**src/rtl/master_out_port_pkg.sv**
```systemverilog
// Shared bus definitions for the master-side serialiser: widths, mode encoding
// and the transmit FSM state encoding.
package master_out_port_pkg;

    localparam int ADDR_W  = 12;
    localparam int DATA_W  = 8;
    localparam int BURST_W = 13;

    // Bit counter width covers max(ADDR_W, DATA_W) positions.
    localparam int CNT_W = 4;

    localparam logic MODE_READ  = 1'b0;
    localparam logic MODE_WRITE = 1'b1;

    typedef enum logic [2:0] {
        ST_IDLE       = 3'd0,
        ST_WAIT_READY = 3'd1,
        ST_SEND_ADDR  = 3'd2,
        ST_LOAD_DATA  = 3'd3,
        ST_SEND_DATA  = 3'd4,
        ST_DONE       = 3'd5
    } mop_state_e;

    // A zero-length request still moves one beat.
    function automatic logic [BURST_W-1:0] map_burst(input logic [BURST_W-1:0] len);
        return (len == '0) ? BURST_W'(1) : len;
    endfunction

endpackage

```
**src/rtl/master_out_port_if.sv**
```systemverilog
// Core-request and slave-facing signals of the master output port, bundled
// with a master view (the port itself) and a slave view (core/slave side).
interface master_out_port_if;
    import master_out_port_pkg::*;

    logic               start;
    logic               mode;
    logic [ADDR_W-1:0]  addr_in;
    logic [BURST_W-1:0] burst_len;
    logic [DATA_W-1:0]  data_in;
    logic               slave_ready;

    logic               tx_addr;
    logic               tx_data;
    logic               master_valid;
    logic               read_en;
    logic               write_en;
    logic [BURST_W-1:0] burst;
    logic               data_req;
    logic               busy;
    logic               done;

    modport master (
        input  start, mode, addr_in, burst_len, data_in, slave_ready,
        output tx_addr, tx_data, master_valid, read_en, write_en, burst,
               data_req, busy, done
    );

    modport slave (
        output start, mode, addr_in, burst_len, data_in, slave_ready,
        input  tx_addr, tx_data, master_valid, read_en, write_en, burst,
               data_req, busy, done
    );

endinterface

```
**src/rtl/master_out_port_piso_shift.sv**
```systemverilog
// Parallel-in serial-out shift register, LSB first. Load wins over shift.
module piso_shift #(
    parameter int WIDTH = 8
) (
    input  logic             clk,
    input  logic             reset,
    input  logic             load,
    input  logic             shift_en,
    input  logic [WIDTH-1:0] par_in,
    output logic             ser_out
);

    logic [WIDTH-1:0] sr;

    always_ff @(posedge clk) begin
        if (reset) begin
            sr <= '0;
        end else if (load) begin
            sr <= par_in;
        end else if (shift_en) begin
            sr <= {1'b0, sr[WIDTH-1:1]};
        end
    end

    assign ser_out = sr[0];

endmodule

```
**src/rtl/master_out_port.sv**
```systemverilog
// Master-side bus serialiser: handshakes with the slave, then shifts the
// address and (for writes) each data beat out LSB-first, one bit per clk.
//
// state         | meaning
// --------------+--------------------------------------------------------
// ST_IDLE       | waiting for start; request fields captured on start
// ST_WAIT_READY | master_valid up, waiting for slave_ready (no timeout)
// ST_SEND_ADDR  | ADDR_W cycles of tx_addr, LSB first
// ST_LOAD_DATA  | one-cycle FIFO pop (data_req), also the inter-beat gap
// ST_SEND_DATA  | DATA_W cycles of tx_data, LSB first
// ST_DONE       | one-cycle done pulse, qualifiers already dropped
module master_out_port #(
    parameter int ADDR_W  = master_out_port_pkg::ADDR_W,
    parameter int DATA_W  = master_out_port_pkg::DATA_W,
    parameter int BURST_W = master_out_port_pkg::BURST_W
) (
    input  logic            clk,
    input  logic            reset,
    master_out_port_if.master bus
);
    import master_out_port_pkg::*;

    localparam int SHIFT_MAX = (ADDR_W > DATA_W) ? ADDR_W : DATA_W;

    mop_state_e         state;
    logic               mode_q;
    logic [CNT_W-1:0]   bit_cnt;
    logic [BURST_W-1:0] beat_cnt;
    logic [BURST_W-1:0] burst_q;
    logic               valid_q;
    logic               rd_q;
    logic               wr_q;
    logic               req_q;
    logic               busy_q;
    logic               done_q;
    logic               addr_sh;
    logic               data_sh;

    logic               addr_ser;
    logic               data_ser;
    logic               addr_load;
    logic               data_load;
    logic               last_addr_bit;
    logic               last_data_bit;
    logic [CNT_W-1:0]   bit_cnt_inc;

    assign addr_load     = (state == ST_IDLE) && bus.start;
    assign data_load     = (state == ST_LOAD_DATA);
    assign last_addr_bit = (bit_cnt == CNT_W'(ADDR_W - 1));
    assign last_data_bit = (bit_cnt == CNT_W'(DATA_W - 1));
    assign bit_cnt_inc   = (bit_cnt == CNT_W'(SHIFT_MAX - 1)) ? bit_cnt
                                                              : bit_cnt + CNT_W'(1);

    piso_shift #(.WIDTH(ADDR_W)) u_addr_sr (
        .clk      (clk),
        .reset    (reset),
        .load     (addr_load),
        .shift_en (addr_sh),
        .par_in   (bus.addr_in),
        .ser_out  (addr_ser)
    );

    piso_shift #(.WIDTH(DATA_W)) u_data_sr (
        .clk      (clk),
        .reset    (reset),
        .load     (data_load),
        .shift_en (data_sh),
        .par_in   (bus.data_in),
        .ser_out  (data_ser)
    );

    always_ff @(posedge clk) begin
        if (reset) begin
            state    <= ST_IDLE;
            mode_q   <= MODE_READ;
            bit_cnt  <= '0;
            beat_cnt <= '0;
            burst_q  <= '0;
            valid_q  <= 1'b0;
            rd_q     <= 1'b0;
            wr_q     <= 1'b0;
            req_q    <= 1'b0;
            busy_q   <= 1'b0;
            done_q   <= 1'b0;
            addr_sh  <= 1'b0;
            data_sh  <= 1'b0;
        end else begin
            req_q  <= 1'b0;
            done_q <= 1'b0;
            case (state)
                ST_IDLE: begin
                    if (bus.start) begin
                        mode_q   <= bus.mode;
                        burst_q  <= map_burst(bus.burst_len);
                        beat_cnt <= map_burst(bus.burst_len);
                        valid_q  <= 1'b1;
                        rd_q     <= (bus.mode == MODE_READ);
                        wr_q     <= (bus.mode == MODE_WRITE);
                        busy_q   <= 1'b1;
                        state    <= ST_WAIT_READY;
                    end
                end
                ST_WAIT_READY: begin
                    if (bus.slave_ready) begin
                        bit_cnt <= '0;
                        addr_sh <= 1'b1;
                        state   <= ST_SEND_ADDR;
                    end
                end
                ST_SEND_ADDR: begin
                    if (last_addr_bit) begin
                        bit_cnt <= '0;
                        addr_sh <= 1'b0;
                        if (mode_q == MODE_WRITE) begin
                            req_q <= 1'b1;
                            state <= ST_LOAD_DATA;
                        end else begin
                            done_q  <= 1'b1;
                            valid_q <= 1'b0;
                            rd_q    <= 1'b0;
                            wr_q    <= 1'b0;
                            burst_q <= '0;
                            state   <= ST_DONE;
                        end
                    end else begin
                        bit_cnt <= bit_cnt_inc;
                    end
                end
                ST_LOAD_DATA: begin
                    bit_cnt <= '0;
                    data_sh <= 1'b1;
                    state   <= ST_SEND_DATA;
                end
                ST_SEND_DATA: begin
                    if (last_data_bit) begin
                        bit_cnt  <= '0;
                        data_sh  <= 1'b0;
                        beat_cnt <= beat_cnt - BURST_W'(1);
                        // beat_cnt still holds the pre-decrement count here
                        if (beat_cnt == BURST_W'(1)) begin
                            done_q  <= 1'b1;
                            valid_q <= 1'b0;
                            rd_q    <= 1'b0;
                            wr_q    <= 1'b0;
                            burst_q <= '0;
                            state   <= ST_DONE;
                        end else begin
                            req_q <= 1'b1;
                            state <= ST_LOAD_DATA;
                        end
                    end else begin
                        bit_cnt <= bit_cnt_inc;
                    end
                end
                ST_DONE: begin
                    busy_q <= 1'b0;
                    state  <= ST_IDLE;
                end
                default: begin
                    state <= ST_IDLE;
                end
            endcase
        end
    end

    // Shift flags are registered, so the lines are forced low between shifts.
    assign bus.tx_addr      = addr_sh & addr_ser;
    assign bus.tx_data      = data_sh & data_ser;
    assign bus.master_valid = valid_q;
    assign bus.read_en      = rd_q;
    assign bus.write_en     = wr_q;
    assign bus.burst        = burst_q;
    assign bus.data_req     = req_q;
    assign bus.busy         = busy_q;
    assign bus.done         = done_q;

endmodule
```
**src/flat_wrapper.sv**
```systemverilog
// flat-port wrapper written by rule: the top's interface ports become plain ports
module master_out_port_flat import master_out_port_pkg::*;
#(
    parameter int ADDR_W  = master_out_port_pkg::ADDR_W,
    parameter int DATA_W  = master_out_port_pkg::DATA_W,
    parameter int BURST_W = master_out_port_pkg::BURST_W
)
  (clk, reset, bus_start, bus_mode, bus_addr_in, bus_burst_len, bus_data_in, bus_slave_ready, bus_tx_addr, bus_tx_data, bus_master_valid, bus_read_en, bus_write_en, bus_burst, bus_data_req, bus_busy, bus_done);
  master_out_port_if bus_i ();
  input  logic clk;
  input  logic reset;
  input wire logic [$bits(bus_i.start)-1:0] bus_start;
  input wire logic [$bits(bus_i.mode)-1:0] bus_mode;
  input wire logic [$bits(bus_i.addr_in)-1:0] bus_addr_in;
  input wire logic [$bits(bus_i.burst_len)-1:0] bus_burst_len;
  input wire logic [$bits(bus_i.data_in)-1:0] bus_data_in;
  input wire logic [$bits(bus_i.slave_ready)-1:0] bus_slave_ready;
  output wire logic [$bits(bus_i.tx_addr)-1:0] bus_tx_addr;
  output wire logic [$bits(bus_i.tx_data)-1:0] bus_tx_data;
  output wire logic [$bits(bus_i.master_valid)-1:0] bus_master_valid;
  output wire logic [$bits(bus_i.read_en)-1:0] bus_read_en;
  output wire logic [$bits(bus_i.write_en)-1:0] bus_write_en;
  output wire logic [$bits(bus_i.burst)-1:0] bus_burst;
  output wire logic [$bits(bus_i.data_req)-1:0] bus_data_req;
  output wire logic [$bits(bus_i.busy)-1:0] bus_busy;
  output wire logic [$bits(bus_i.done)-1:0] bus_done;
  assign bus_i.start = bus_start;
  assign bus_i.mode = bus_mode;
  assign bus_i.addr_in = bus_addr_in;
  assign bus_i.burst_len = bus_burst_len;
  assign bus_i.data_in = bus_data_in;
  assign bus_i.slave_ready = bus_slave_ready;
  assign bus_tx_addr = bus_i.tx_addr;
  assign bus_tx_data = bus_i.tx_data;
  assign bus_master_valid = bus_i.master_valid;
  assign bus_read_en = bus_i.read_en;
  assign bus_write_en = bus_i.write_en;
  assign bus_burst = bus_i.burst;
  assign bus_data_req = bus_i.data_req;
  assign bus_busy = bus_i.busy;
  assign bus_done = bus_i.done;
  master_out_port #(.ADDR_W(ADDR_W), .DATA_W(DATA_W), .BURST_W(BURST_W)) u_core (.clk(clk), .reset(reset), .bus(bus_i));
endmodule
```
**config.mk**
```make
export PLATFORM = asap7
export DESIGN_NAME = master_out_port_flat
export DESIGN_NICKNAME = d
export VERILOG_FILES = /design/src/rtl/master_out_port_pkg.sv /design/src/rtl/master_out_port_if.sv /design/src/rtl/master_out_port_piso_shift.sv /design/src/rtl/master_out_port.sv /design/src/flat_wrapper.sv
export SDC_FILE = /design/constraint.sdc
export NUM_CORES = 1
export LEC_CHECK = 0
export ABC_AREA = 1
export BUFFER_PORTS_ARGS = -buffer_cell BUFx2_ASAP7_75t_R
export CORE_MARGIN = 2
export CORE_UTILIZATION = 50
export CORNER = BC
export CTS_BUF_LIST = BUFx8_ASAP7_75t_R
export DETAILED_ROUTE_END_ITERATION = 7
export PLACE_DENSITY = 0.76
export SLEW_MARGIN = 20
export SYNTH_ARGS = -nofsm -noshare
export SYNTH_HDL_FRONTEND = slang
export SYNTH_HIERARCHICAL = 1
export SYNTH_MINIMUM_KEEP_SIZE = 0
export SYNTH_SLANG_ARGS = --single-unit
```
**constraint.sdc**
```tcl
# times in ps, capacitances in fF
create_clock -name clk -period 240 [get_ports clk]
set_clock_uncertainty 5 [all_clocks]
set_input_delay 0 -clock clk [delete_from_list [all_inputs] [get_ports clk]]
set_output_delay 0 -clock clk [all_outputs]
set_load 0.5 [all_outputs]
```
**asap7_excerpts/config.mk**
```make
# Excerpt of asap7/config.mk
# A value set with ?= is a default, which the design's own settings replace.
export DONT_USE_CELLS          = *x1p*_ASAP7* *xp*_ASAP7*
export DONT_USE_CELLS          += SDF* ICG*
export MIN_ROUTING_LAYER       ?= M2
export MIN_CLK_ROUTING_LAYER   ?= M4
export MAX_ROUTING_LAYER       ?= M7
```
**asap7_excerpts/tech.lef**
```lef
# Excerpt of asap7/lef/asap7_tech_1x_201209.lef
LAYER M1
  TYPE ROUTING ;
  DIRECTION VERTICAL ;
  PITCH 0.036 ;
  WIDTH 0.018 ;
END M1
LAYER M2
  TYPE ROUTING ;
  DIRECTION HORIZONTAL ;
  WIDTH 0.018 ;
  PITCH 0.045 0.036 ;
END M2
LAYER M3
  TYPE ROUTING ;
  DIRECTION VERTICAL ;
  PITCH 0.036 ;
  WIDTH 0.018 ;
END M3
LAYER M4
  TYPE ROUTING ;
  DIRECTION HORIZONTAL ;
  PITCH 0.048 ;
  WIDTH 0.024 ;
END M4
LAYER M5
  TYPE ROUTING ;
  DIRECTION VERTICAL ;
  PITCH 0.048 ;
  WIDTH 0.024 ;
END M5
LAYER M6
  TYPE ROUTING ;
  DIRECTION HORIZONTAL ;
  PITCH 0.064 ;
  WIDTH 0.032 ;
END M6
LAYER M7
  TYPE ROUTING ;
  DIRECTION VERTICAL ;
  PITCH 0.064 ;
  WIDTH 0.032 ;
  TYPE ROUTING ;
  DIRECTION VERTICAL ;
END M7
# Excerpt of asap7/lef/asap7sc7p5t_28_R_1x_220121a.lef
SITE asap7sc7p5t
  CLASS CORE ;
  SIZE 0.054 BY 0.270 ;
END asap7sc7p5t
```
**asap7_excerpts/setRC.tcl**
```tcl
# Excerpt of asap7/setRC.tcl
# kohm/um and fF/um, for estimates until the routed wires are extracted.
set_layer_rc -layer M2 -resistance 4.62311E-02 -capacitance 1.84542E-01
set_layer_rc -layer M3 -resistance 3.63251E-02 -capacitance 1.53955E-01
set_layer_rc -layer M4 -resistance 2.03083E-02 -capacitance 1.89434E-01
set_layer_rc -layer M5 -resistance 1.93005E-02 -capacitance 1.71593E-01
set_layer_rc -layer M6 -resistance 1.18619E-02 -capacitance 1.76146E-01
set_layer_rc -layer M7 -resistance 1.25311E-02 -capacitance 1.47030E-01
set_wire_rc -signal -resistance 3.23151E-02 -capacitance 1.73323E-01
set_wire_rc -clock -resistance 5.13971E-02 -capacitance 1.44549E-01
```
**asap7_excerpts/cells.lib**
```liberty
/* An excerpt, not the whole library; the values are those that the flow read. Cells: for some kinds
   of gate, the type with the most instances after synthesis. Some cells of the worst setup path
   after layout are included. Some of that path's arcs have their delay table, with only the index
   points near the path's slews and loads. The other tables are samples, cut to their first index
   points. All files have the units and conditions of the first. Other cells, attributes and tables
   are omitted. */
/* asap7/lib/NLDM/asap7sc7p5t_AO_RVT_FF_nldm_211120.lib.gz */
library (asap7sc7p5t_AO_RVT_FF_nldm_211120) {
  delay_model : table_lookup;
  capacitive_load_unit (1,ff);
  leakage_power_unit : "1pW";
  time_unit : "1ps";
  voltage_unit : "1V";
  input_threshold_pct_fall : 50;
  input_threshold_pct_rise : 50;
  nom_temperature : 0;
  nom_voltage : 0.77;
  output_threshold_pct_fall : 50;
  output_threshold_pct_rise : 50;
  slew_lower_threshold_pct_fall : 10;
  slew_lower_threshold_pct_rise : 10;
  slew_upper_threshold_pct_fall : 90;
  slew_upper_threshold_pct_rise : 90;
  operating_conditions (PVT_0P77V_0C) {
    process : 1;
    temperature : 0;
    voltage : 0.77;
  }
  lu_table_template (delay_template_7x7_x1) {
    variable_1 : input_net_transition;
    variable_2 : total_output_net_capacitance;
  }
  cell (AOI21x1_ASAP7_75t_R) {
    area : 0.11664;
    pin (Y) {
      direction : output;
      function : "(!A1 * !B) + (!A2 * !B)";
      timing () {
        related_pin : "A2";
        timing_sense : negative_unate;
        timing_type : combinational;
        cell_rise (delay_template_7x7_x1) {
          index_1 ("20, 40");
          index_2 ("0.72, 1.44");
          values ( \
            "10.5845, 12.7651", \
            "13.1869, 15.8286" \
          );
        }
      }
    }
    pin (A1) {
      direction : input;
      capacitance : 1.23979;
      rise_capacitance : 1.22328;
      fall_capacitance : 1.23979;
    }
    pin (A2) {
      direction : input;
      capacitance : 1.08977;
      rise_capacitance : 1.08884;
      fall_capacitance : 1.08977;
    }
    pin (B) {
      direction : input;
      capacitance : 1.24162;
      rise_capacitance : 1.24162;
      fall_capacitance : 1.23913;
    }
  }
}
/* asap7/lib/NLDM/asap7sc7p5t_INVBUF_RVT_FF_nldm_220122.lib.gz */
library (asap7sc7p5t_INVBUF_RVT_FF_nldm_211120) {
  cell (INVx1_ASAP7_75t_R) {
    area : 0.04374;
    leakage_power () {
      value : 32.6162;
    }
    pin (Y) {
      direction : output;
      function : "!A";
    }
    pin (A) {
      direction : input;
      capacitance : 0.683716;
      rise_capacitance : 0.683678;
      fall_capacitance : 0.683716;
    }
  }
}
/* asap7/lib/NLDM/asap7sc7p5t_OA_RVT_FF_nldm_211120.lib.gz */
library (asap7sc7p5t_OA_RVT_FF_nldm_211120) {
  lu_table_template (delay_template_7x7_x1) {
    variable_1 : input_net_transition;
    variable_2 : total_output_net_capacitance;
  }
  cell (OAI21x1_ASAP7_75t_R) {
    area : 0.11664;
    pin (Y) {
      direction : output;
      function : "(!A1 * !A2) + (!B)";
      timing () {
        related_pin : "A1";
        timing_sense : negative_unate;
        timing_type : combinational;
        cell_fall (delay_template_7x7_x1) {
          index_1 ("80, 160");
          index_2 ("0.72, 1.44");
          values ( \
            "10.5055, 13.7112", \
            "11.6569, 15.9235" \
          );
        }
      }
    }
    pin (A1) {
      direction : input;
      capacitance : 1.23921;
      rise_capacitance : 1.23921;
      fall_capacitance : 1.22492;
    }
    pin (A2) {
      direction : input;
      capacitance : 1.07892;
      rise_capacitance : 1.07761;
      fall_capacitance : 1.07892;
    }
    pin (B) {
      direction : input;
      capacitance : 1.37889;
      rise_capacitance : 1.37827;
      fall_capacitance : 1.37889;
    }
  }
}
/* asap7/lib/NLDM/asap7sc7p5t_SIMPLE_RVT_FF_nldm_211120.lib.gz */
library (asap7sc7p5t_SIMPLE_RVT_FF_nldm_250407) {
  lu_table_template (delay_template_7x7) {
    variable_1 : input_net_transition;
    variable_2 : total_output_net_capacitance;
  }
  power_lut_template (power_template_7x7) {
    variable_1 : input_transition_time;
    variable_2 : total_output_net_capacitance;
  }
  cell (NAND2x1_ASAP7_75t_R) {
    area : 0.08748;
    cell_leakage_power : 73.0228;
    leakage_power () {
      value : 73.0228;
    }
    pin (Y) {
      direction : output;
      function : "(!A) + (!B)";
      internal_power () {
        related_pin : "B";
        rise_power (power_template_7x7) {
          index_1 ("5, 10");
          index_2 ("0.72, 1.44");
          values ( \
            "0.258992, 0.283162", \
            "0.236216, 0.257186" \
          );
        }
      }
    }
    pin (A) {
      direction : input;
      capacitance : 1.07898;
      rise_capacitance : 1.07898;
      fall_capacitance : 1.04531;
    }
    pin (B) {
      direction : input;
      capacitance : 1.08055;
      rise_capacitance : 1.07894;
      fall_capacitance : 1.08055;
    }
  }
  cell (NAND2x2_ASAP7_75t_R) {
    area : 0.1458;
    pin (Y) {
      direction : output;
      function : "(!A) + (!B)";
      timing () {
        related_pin : "B";
        timing_sense : negative_unate;
        timing_type : combinational;
        cell_fall (delay_template_7x7) {
          index_1 ("10, 20, 40");
          index_2 ("5.76, 11.52, 23.04");
          values ( \
            "11.2237, 17.1119, 28.8092", \
            "13.9841, 20.1783, 31.9038", \
            "17.5801, 25.558, 38.0818" \
          );
        }
      }
    }
    pin (A) {
      direction : input;
      capacitance : 2.09909;
      rise_capacitance : 2.09909;
      fall_capacitance : 2.03619;
    }
    pin (B) {
      direction : input;
      capacitance : 2.22176;
      rise_capacitance : 2.21795;
      fall_capacitance : 2.22176;
    }
  }
  cell (NAND3x2_ASAP7_75t_R) {
    area : 0.2916;
    pin (Y) {
      direction : output;
      function : "(!A) + (!B) + (!C)";
      timing () {
        related_pin : "A";
        timing_sense : negative_unate;
        timing_type : combinational;
        cell_rise (delay_template_7x7) {
          index_1 ("20, 40, 80, 160");
          index_2 ("5.76, 11.52, 23.04, 46.08, 92.16");
          values ( \
            "18.5609, 26.5269, 42.152, 73.013, 134.404", \
            "24.2868, 33.3329, 49.006, 79.9478, 141.451", \
            "32.5925, 44.3889, 62.7977, 93.9274, 155.492", \
            "44.9796, 60.3432, 84.5317, 121.562, 183.823" \
          );
        }
      }
    }
    pin (A) {
      direction : input;
      capacitance : 2.8911;
      rise_capacitance : 2.88096;
      fall_capacitance : 2.8911;
    }
    pin (B) {
      direction : input;
      capacitance : 2.82094;
      rise_capacitance : 2.82094;
      fall_capacitance : 2.73117;
    }
    pin (C) {
      direction : input;
      capacitance : 2.6173;
      rise_capacitance : 2.6173;
      fall_capacitance : 2.52003;
    }
  }
  cell (NOR2x1_ASAP7_75t_R) {
    area : 0.08748;
    pin (Y) {
      direction : output;
      function : "(!A * !B)";
      timing () {
        related_pin : "B";
        timing_sense : negative_unate;
        timing_type : combinational;
        cell_fall (delay_template_7x7) {
          index_1 ("20, 40");
          index_2 ("5.76, 11.52, 23.04");
          values ( \
            "22.5113, 35.9617, 62.696", \
            "28.5541, 42.3803, 69.1332" \
          );
        }
      }
    }
    pin (A) {
      direction : input;
      capacitance : 1.08944;
      rise_capacitance : 1.05275;
      fall_capacitance : 1.08944;
    }
    pin (B) {
      direction : input;
      capacitance : 1.10419;
      rise_capacitance : 1.10419;
      fall_capacitance : 1.10223;
    }
  }
}
/* asap7/lib/NLDM/asap7sc7p5t_SEQ_RVT_FF_nldm_220123.lib */
library (asap7sc7p5t_SEQ_RVT_FF_nldm_220123) {
  lu_table_template (delay_template_7x7) {
    variable_1 : input_net_transition;
    variable_2 : total_output_net_capacitance;
  }
  power_lut_template (passive_power_template_7x1) {
    variable_1 : input_transition_time;
  }
  cell (DFFHQNx1_ASAP7_75t_R) {
    area : 0.2916;
    leakage_power () {
      value : 150.698;
    }
    pin (QN) {
      direction : output;
      function : "IQN";
      timing () {
        related_pin : "CLK";
        timing_sense : non_unate;
        timing_type : rising_edge;
        cell_rise (delay_template_7x7) {
          index_1 ("10, 20");
          index_2 ("2.88, 5.76");
          values ( \
            "44.0722, 53.2093", \
            "46.6707, 55.7888" \
          );
        }
      }
    }
    pin (CLK) {
      direction : input;
      capacitance : 0.52201;
      rise_capacitance : 0.517449;
      fall_capacitance : 0.52201;
      internal_power () {
        when : "(!D * !QN)";
        fall_power (passive_power_template_7x1) {
          index_1 ("5, 10, 20");
          values ( \
            "0.729938, 0.724046, 0.718802" \
          );
        }
      }
    }
    pin (D) {
      direction : input;
      capacitance : 0.62135;
      rise_capacitance : 0.62135;
      fall_capacitance : 0.619256;
    }
    ff (IQN,IQNN) {
      clocked_on : "CLK";
      next_state : "!D";
    }
  }
}
```
# Word level (Yosys, flattened, before mapping)
# Index checks and enable logic that the tools add are counted.
[word_totals] word_cells=104 ff_bits=62
[op_classes] bitwise_logic=3 n_reduce_logical=19 muxes=51 add_sub_neg=2 n_eq_ne=14
[ops] operator="$mux W13" n=7
[ops] operator="$pmux W13 S3" n=1
[ops] operator="$pmux W13 S2" n=1
[ops] operator="$mux W12" n=2
[ops] operator="$mux W1" n=18
[ops] operator="$mux W3" n=6
[ops] operator="$mux W4" n=4
[ops] operator="$mux W8" n=2
[ops] operator="$pmux W4 S4" n=1
[ops] operator="$pmux W3 S5" n=1
[ops] operator="$eq A13 B1 Y1 const B" n=1
[ops] operator="$logic_not A13 Y1" n=1
[ops] operator="$sub A13 B1 Y13 const B" n=1
[ops] operator="$reduce_bool A2 Y1" n=6
[ops] operator="$pmux W1 S2" n=5
[ops] operator="$pmux W1 S3" n=3
[ops] operator="$reduce_and A2 Y1" n=4
[ops] operator="$eq A3 B2 Y1 const B" n=2
[ops] operator="$eq A3 B3 Y1 const B" n=2
[ops] operator="$ne A2 B1 Y1 const B" n=3
[ops] operator="$ne A2 B2 Y1 const B" n=3
[ops] operator="$reduce_and A3 Y1" n=2
[ops] operator="$reduce_and A6 Y1" n=1
[ops] operator="$add A4 B1 Y4 const B" n=1
[ops] operator="10 further kinds" n=11

# Logic depth before layout (Yosys ltp)
[depth] word_depth=4 ltp_mapped=11 depth_no_buf=8

# Hierarchy
# The synthesis kept the hierarchy.
[by_module_without_submodules] mod="master_out_port" instances=1 cells_per_inst=327 area_per_inst_um2=39.381
[by_module_without_submodules] mod="piso_shift at u_core.u_addr_sr" instances=1 cells_per_inst=96 area_per_inst_um2=10.804
[by_module_without_submodules] mod="piso_shift at u_core.u_data_sr" instances=1 cells_per_inst=62 area_per_inst_um2=7.086

# Worst setup path after synthesis
# Ideal clock, no wire load.
[synth_timing] path_kind="reg2reg" from="register u_core.state[0]" to="register u_core.u_addr_sr.sr[3]" synth_period_minus_slack_ps=232.4 arrival_ps=213.5 path_slack_ps=7.6 required_ps=221.1 path_stages_with_launch=12 cell_sequence="DFFHQNx1 -> BUFx6f -> NAND2x2 -> NOR2x1 -> NAND2x2 -> INVx2 -> BUFx3 -> BUFx6f -> BUFx4f -> NAND2x1 -> NAND2x1 -> AOI21x1"
[synth_via] elab_chain_len=3
[synth_rtl] item="start, declared" line_no="master_out_port.sv:25" source="mop_state_e state;"
[synth_rtl] item="start signal, assigned" line_no="master_out_port.sv:74" source="state <= ST_IDLE;"
[synth_rtl] item="start signal, assigned" line_no="master_out_port.sv:100" source="state <= ST_WAIT_READY;"
[synth_rtl] item="start signal, assigned" line_no="master_out_port.sv:107" source="state <= ST_SEND_ADDR;"
[synth_rtl] item="$logic_not A3 Y1 *" line_no="master_out_port.sv:47" source="assign addr_load = (state == ST_IDLE) && bus.start;"
[synth_rtl] item="$logic_and A1 B1 Y1 *" line_no="master_out_port.sv:47"
[synth_rtl] item="named net u_core.addr_load" line_no="master_out_port.sv:41" source="logic addr_load;"
[synth_rtl] item="$mux W12 or $reduce_bool A2 Y1 (tied branches)"
[synth_rtl] item="end signal, assigned" line_no="master_out_port_piso_shift.sv:19" source="sr <= par_in;"
[synth_rtl] item="end signal, assigned" line_no="master_out_port_piso_shift.sv:21" source="sr <= {1'b0, sr[WIDTH-1:1]};"
[synth_rtl] item="end, declared" line_no="master_out_port_piso_shift.sv:13" source="logic [WIDTH-1:0] sr;"
# Mark *: on every way through the listed nets, which the timed path passes. The rest lies on a longest branch.
# A chain may end at the register's enable or synchronous reset.

# Worst setup path in the final report
[layout_timing] from="register u_core.bit_cnt[0]" to="register u_core.burst_q[6] (netlist: u_core/bus.burst[6])"
[layout_via] elab_chain_len=3
[layout_rtl] item="start, declared" line_no="master_out_port.sv:27" source="logic [CNT_W-1:0] bit_cnt;"
[layout_rtl] item="start signal, assigned" line_no="master_out_port.sv:126" source="bit_cnt <= bit_cnt_inc;"
[layout_rtl] item="start signal, assigned" line_no="master_out_port.sv:152" source="bit_cnt <= bit_cnt_inc;"
[layout_rtl] item="$eq A4 B3 Y1 or $eq A4 B4 Y1 (tied branches)" line_no="master_out_port.sv:50, master_out_port.sv:49"
[layout_rtl] item="$ne A2 B1 Y1 (no line)"
[layout_rtl] item="$reduce_and A6 Y1 (no line) *"
[layout_rtl] item="end signal, assigned" line_no="master_out_port.sv:94" source="burst_q <= map_burst(bus.burst_len);"
[layout_rtl] item="end, declared" line_no="master_out_port.sv:29" source="logic [BURST_W-1:0] burst_q;"
# Mark *: on every way between the ends. The rest lies on a longest branch, timed or not.

# The excerpt's cells in the synthesized netlist
[synth_cells_by_type] cell="NAND2x1" n=95 total_area_um2=8.311
[synth_cells_by_type] cell="INVx1" n=82 total_area_um2=3.587
[synth_cells_by_type] cell="DFFHQNx1" n=62 total_area_um2=18.079
[synth_cells_by_type] cell="AOI21x1" n=59 total_area_um2=6.882
[synth_cells_by_type] cell="OAI21x1" n=50 total_area_um2=5.832
[synth_cells_by_type] cell="NOR2x1" n=26 total_area_um2=2.274
[synth_cells_by_type] cell="NAND2x2" n=5 total_area_um2=0.729
[synth_cells_by_type] cell="NAND3x2" n=2 total_area_um2=0.583
[synth_cells_by_type] cell="types not in the excerpt (23)" n=104 total_area_um2=10.993
[synth_cells_by_type] cell="all cells" n=485 total_area_um2=57.270

# Cell delays on the worst setup path of the routed design
# With extracted wires. A load is pins plus wire; the timer also models wire resistance, so a delay can differ from the table's value at that load.
[layout_launch] path_kind="reg2reg" launch_clock_arrival_ps=39.9
[layout_path_arcs] cell="DFFHQNx1" pins="CLK->QN" edge_in_out="rise->rise" input_wire_delay_ps=0.0 in_slew_ps=11.8 load_fF=3.76 arc_delay_ps=47.2
[layout_path_arcs] cell="NOR2x1" pins="B->Y" edge_in_out="rise->fall" input_wire_delay_ps=0.3 in_slew_ps=31.7 load_fF=6.73 arc_delay_ps=27.9
[layout_path_arcs] cell="NAND3x2" pins="A->Y" edge_in_out="fall->rise" input_wire_delay_ps=0.9 in_slew_ps=41.4 load_fF=7.48 arc_delay_ps=27.0
[layout_path_arcs] cell="NAND2x2" pins="B->Y" edge_in_out="rise->fall" input_wire_delay_ps=1.0 in_slew_ps=37.5 load_fF=6.33 arc_delay_ps=17.7
[layout_path_arcs] cell="NAND3x2" pins="A->Y" edge_in_out="fall->rise" input_wire_delay_ps=0.5 in_slew_ps=24.4 load_fF=23.58 arc_delay_ps=40.2
[layout_path_arcs] cell="OAI21x1" pins="A1->Y" edge_in_out="rise->fall" input_wire_delay_ps=9.1 in_slew_ps=92.1 load_fF=1.37 arc_delay_ps=13.7
[layout_path_arcs] cell="AOI21x1" pins="A2->Y" edge_in_out="fall->rise" input_wire_delay_ps=0.2 in_slew_ps=20.3 load_fF=0.89 arc_delay_ps=11.1
[layout_path_end] arrival_ps=236.8 required_ps=263.4 path_slack_ps=26.7

==> metrics.txt <==
# TYPE chip_impl_metric gauge
chip_impl_metric{name="place.gp.congestion",unit=""} 0.563
chip_impl_metric{name="floorplan.die_area",unit="µm²"} 216
chip_impl_metric{name="power-per-cell-area",unit="nW/µm²"} 31600
chip_impl_metric{name="htree_levels",unit=""} 3
chip_impl_metric{name="maxSlewViolCount",unit=""} 0
chip_impl_metric{name="worst_slew_pin_slew",unit="ps"} 92.5
chip_impl_metric{name="die_width",unit="µm"} 14.7
chip_impl_metric{name="synth_largest_type_area_fraction",unit=""} 0.316
chip_impl_metric{name="synth.yosys.warnings",unit=""} 35
chip_impl_metric{name="design.final.nets",unit=""} 684
chip_impl_info{name="clock-root-buffer",value="BUFx8"} 1
chip_impl_info{name="synth_top_cell_by_area",value="DFFHQNx1"} 1
chip_impl_metric{name="detailedPlacementHpwl",unit="µm"} 842
chip_impl_metric{name="synthesis.area_per_instance",unit="µm²"} 0.118
chip_impl_metric{name="fp-row-count",unit=""} 39
chip_impl_metric{name="timing.final.crit_period",unit="ps"} 213
chip_impl_metric{name="synth-seq-cells",unit=""} 62
chip_impl_metric{name="synthesis.area",unit="µm²"} 57.3
chip_impl_metric{name="detail_route.wl_per_cell",unit="µm"} 1.65
chip_impl_metric{name="total_cts_buffers",unit=""} 9
chip_impl_metric{name="reg2regPathDepth",unit=""} 6
chip_impl_metric{name="initial_cell_density_of_the_core",unit=""} 0.511
chip_impl_info{name="yosys_most_used_dff",value="DFFHQNx1"} 1
chip_impl_metric{name="detail_route.drc_violations",unit=""} 0
chip_impl_metric{name="synth_fp_nets",unit=""} 523
chip_impl_metric{name="routed_wirelength",unit="µm"} 1200
chip_impl_info{name="yosys-top-cells-area",value="DFFHQNx1 32%, NAND2x1 15%, AOI21x1 12%"} 1
chip_impl_metric{name="ys_seq_area_frac",unit=""} 0.316
chip_impl_metric{name="relSlewSlack",unit=""} 0.711
chip_impl_metric{name="wire_length_of_the_first_global_routing_pass",unit="µm"} 1980
chip_impl_info{name="end_kind",value="register"} 1
chip_impl_info{name="worstSetupStartpoint",value="u_core/bit_cnt[0]$_SDFFE_PP0P_"} 1
chip_impl_metric{name="synthesis_to_layout_area_growth",unit="%"} 26.0
chip_impl_info{name="critical_path.reg2reg.startpoint",value="u_core/bit_cnt[0]$_SDFFE_PP0P_"} 1
chip_impl_metric{name="setup_viol_count_final",unit=""} 0
chip_impl_metric{name="antenna-diode-count",unit=""} 0
chip_impl_info{name="status",value="complete, no violations"} 1
chip_impl_metric{name="io_pins",unit=""} 59
chip_impl_metric{name="drt_first_iter_violations",unit=""} 75
chip_impl_metric{name="r2r_slack",unit="ps"} 27
chip_impl_metric{name="arrival",unit="ps"} 237
chip_impl_metric{name="cts.clk_slew.worst_paths",unit="ps"} 12
chip_impl_metric{name="worst_skew_pair.late_latency",unit="ps"} 41
chip_impl_info{name="r2r-end",value="u_core/bus.burst[6]$_SDFFE_PP0P_"} 1
chip_impl_metric{name="critical_path_required",unit="ps"} 263
chip_impl_metric{name="max_clock_freq",unit="MHz"} 4690
chip_impl_metric{name="via_count",unit=""} 4416
chip_impl_metric{name="power.ir.vdd_worst",unit="mV"} 12.8
chip_impl_info{name="path_class",value="reg -> reg"} 1
chip_impl_metric{name="numPortBuffers",unit=""} 58
chip_impl_metric{name="worst_slack",unit="ps"} 26.7
chip_impl_info{name="commonest_cells_in_the_netlist",value="95 x NAND2x1, 82 x INVx1, 62 x DFFHQNx1"} 1
chip_impl_metric{name="grt_use_total",unit=""} 0.0693
chip_impl_metric{name="place_ws",unit="ps"} 33.6
chip_impl_info{name="crit_path_start_kind",value="register"} 1
chip_impl_metric{name="maxCapViolCount",unit=""} 0
chip_impl_metric{name="drt_first_pass_iters",unit=""} 4
chip_impl_info{name="holdCritPathClass",value="in -> reg"} 1
chip_impl_metric{name="report.final.hold_viol_count",unit=""} 0
chip_impl_metric{name="hold-worst-slack",unit="ps"} 3.58
chip_impl_metric{name="synth-async-reset-ratio",unit=""} 0
chip_impl_info{name="critical_path.endpoint",value="u_core/bus.burst[6]$_SDFFE_PP0P_"} 1
chip_impl_metric{name="setup_tns",unit="ps"} 0
chip_impl_info{name="grt_setup_unrepaired",value="no"} 1
chip_impl_metric{name="timing.final.crit_share",unit=""} 0.889
chip_impl_metric{name="synthCells",unit=""} 485
chip_impl_metric{name="cts.repair_timing.setup_buffer_count",unit=""} 0
chip_impl_info{name="cts_tree",value="done"} 1
chip_impl_metric{name="grt_max_degree",unit=""} 29
chip_impl_metric{name="coreArea",unit="µm²"} 112
chip_impl_metric{name="clock_tree.buffer_depth",unit=""} 2
chip_impl_metric{name="yosysUniqueCellTypes",unit=""} 31
chip_impl_metric{name="globalRoute.totalOverflow",unit=""} 0
chip_impl_metric{name="first_global_vias",unit=""} 4349
chip_impl_metric{name="vias_per_cell",unit=""} 6.06
chip_impl_metric{name="fp.dieH",unit="µm"} 14.7
chip_impl_info{name="synth.most_common_cell",value="NAND2x1"} 1
chip_impl_metric{name="leakage",unit="nW"} 43.7
chip_impl_metric{name="cp_max_fo",unit=""} 17
chip_impl_metric{name="post_cts_resize_count",unit=""} 0
chip_impl_metric{name="drive_gt1_frac",unit=""} 0.353
chip_impl_metric{name="drt.antenna.violating_nets",unit=""} 0
chip_impl_metric{name="tritoncts_num_sinks",unit=""} 62
-- logic make-up after synthesis --
logic type      synth area share
xor+xnor                  0.0112
compound gates             0.289
buf+inv                    0.110
simple gates               0.274
flops                      0.316
-- power breakdown --
part	internal, mW	switching [mW]
sequential	0.589	0.0828
combinational	0.449	0.803
clock	0.187	0.173
-- per-stage QoR --
step | instances | utilization | power [mW] | area, µm²
floorplan | 485 | - | 1.80 | 57.3
global placement | 613 | 0.560 | 1.86 | 62.7
detailed placement | 613 | 0.560 | 1.87 | 62.7
CTS | 729 | 0.644 | 2.29 | 72.2
global route | 729 | 0.644 | 2.37 | 72.2
finish | 729 | 0.644 | 2.28 | 72.2
-- critical path: stages (launching register included) --
cell and delay, ps:
DFFHQNx1 47, NOR2x1 28, NAND3x2 27, NAND2x2 18
NAND3x2 40, OAI21x1 14, AOI21x1 11
-- worst min-delay path by stage --
| stage | cells after the start | startpoint | end |
|---|---|---|---|
| after floorplan | 1 | reset | u_core/u_addr_sr/sr[9]$_SDFFE_PP0P_ |
| after global placement | 3 | bus_addr_in[11] | u_core/u_addr_sr/sr[11]$_SDFFE_PP0P_ |
| after detailed placement | 3 | bus_data_in[7] | u_core/u_data_sr/sr[7]$_SDFFE_PP0P_ |
| after CTS | 5 | bus_burst_len[4] | u_core/bus.burst[4]$_SDFFE_PP0P_ |
| after global routing | 5 | bus_burst_len[4] | u_core/bus.burst[4]$_SDFFE_PP0P_ |
| final | 4 | reset | u_core/u_data_sr/sr[0]$_SDFFE_PP0P_ |
-- flip-flops by register name, summed over array words and instances (netlist names), 3 cells and up --
name,flops
u_core/state,3
u_core/beat_cnt,13
u_core/u_data_sr/sr,8
u_core/bit_cnt,4
u_core/u_addr_sr/sr,12
u_core/bus.burst,13
-- what timing repair did --
action                                  CTS  global route
hold buffers                            100             0
endpoints found under the setup margin    0             0
endpoints found under the hold margin    57             0
-- metal layers --
metal	share of wire	wire length, µm	vias to the layer above	global-route usage
M1	-	-	1850	-
M2	0.38	456	2343	0.144
M3	0.50	602	184	0.144
M4	0.082	99	39	0.0267
M5	0.036	43	0	0.0215
M6	0	0	0	0
M7	0	0	-	0
-- placed cells by master, fill, tap and decap left out, drive strengths merged, types with 13 or more instances in the layout --
master / netlist / routed
BUF: 20 / 179
NAND2: 100 / 100
INV: 89 / 96
DFFHQN: 62 / 62
AOI21: 59 / 59
OAI21: 50 / 50
NOR2: 29 / 29
AO21: 25 / 25
AND2: 13 / 13
-- layout make-up --
| cell class | count | area [µm²] |
|---|---|---|
| Multi-Input combinational cell | 314 | 32.9 |
| Tap cell | 78 | 2.27 |
| Timing Repair Buffer | 170 | 12.7 |
| Sequential cell | 62 | 18.1 |
| Clock buffer | 9 | 1.57 |
| Clock inverter | 7 | 0.598 |
| Fill cell | 595 | 39.8 |
| Inverter | 89 | 4.07 |
Note: power is estimated with default switching activity, not from simulation.
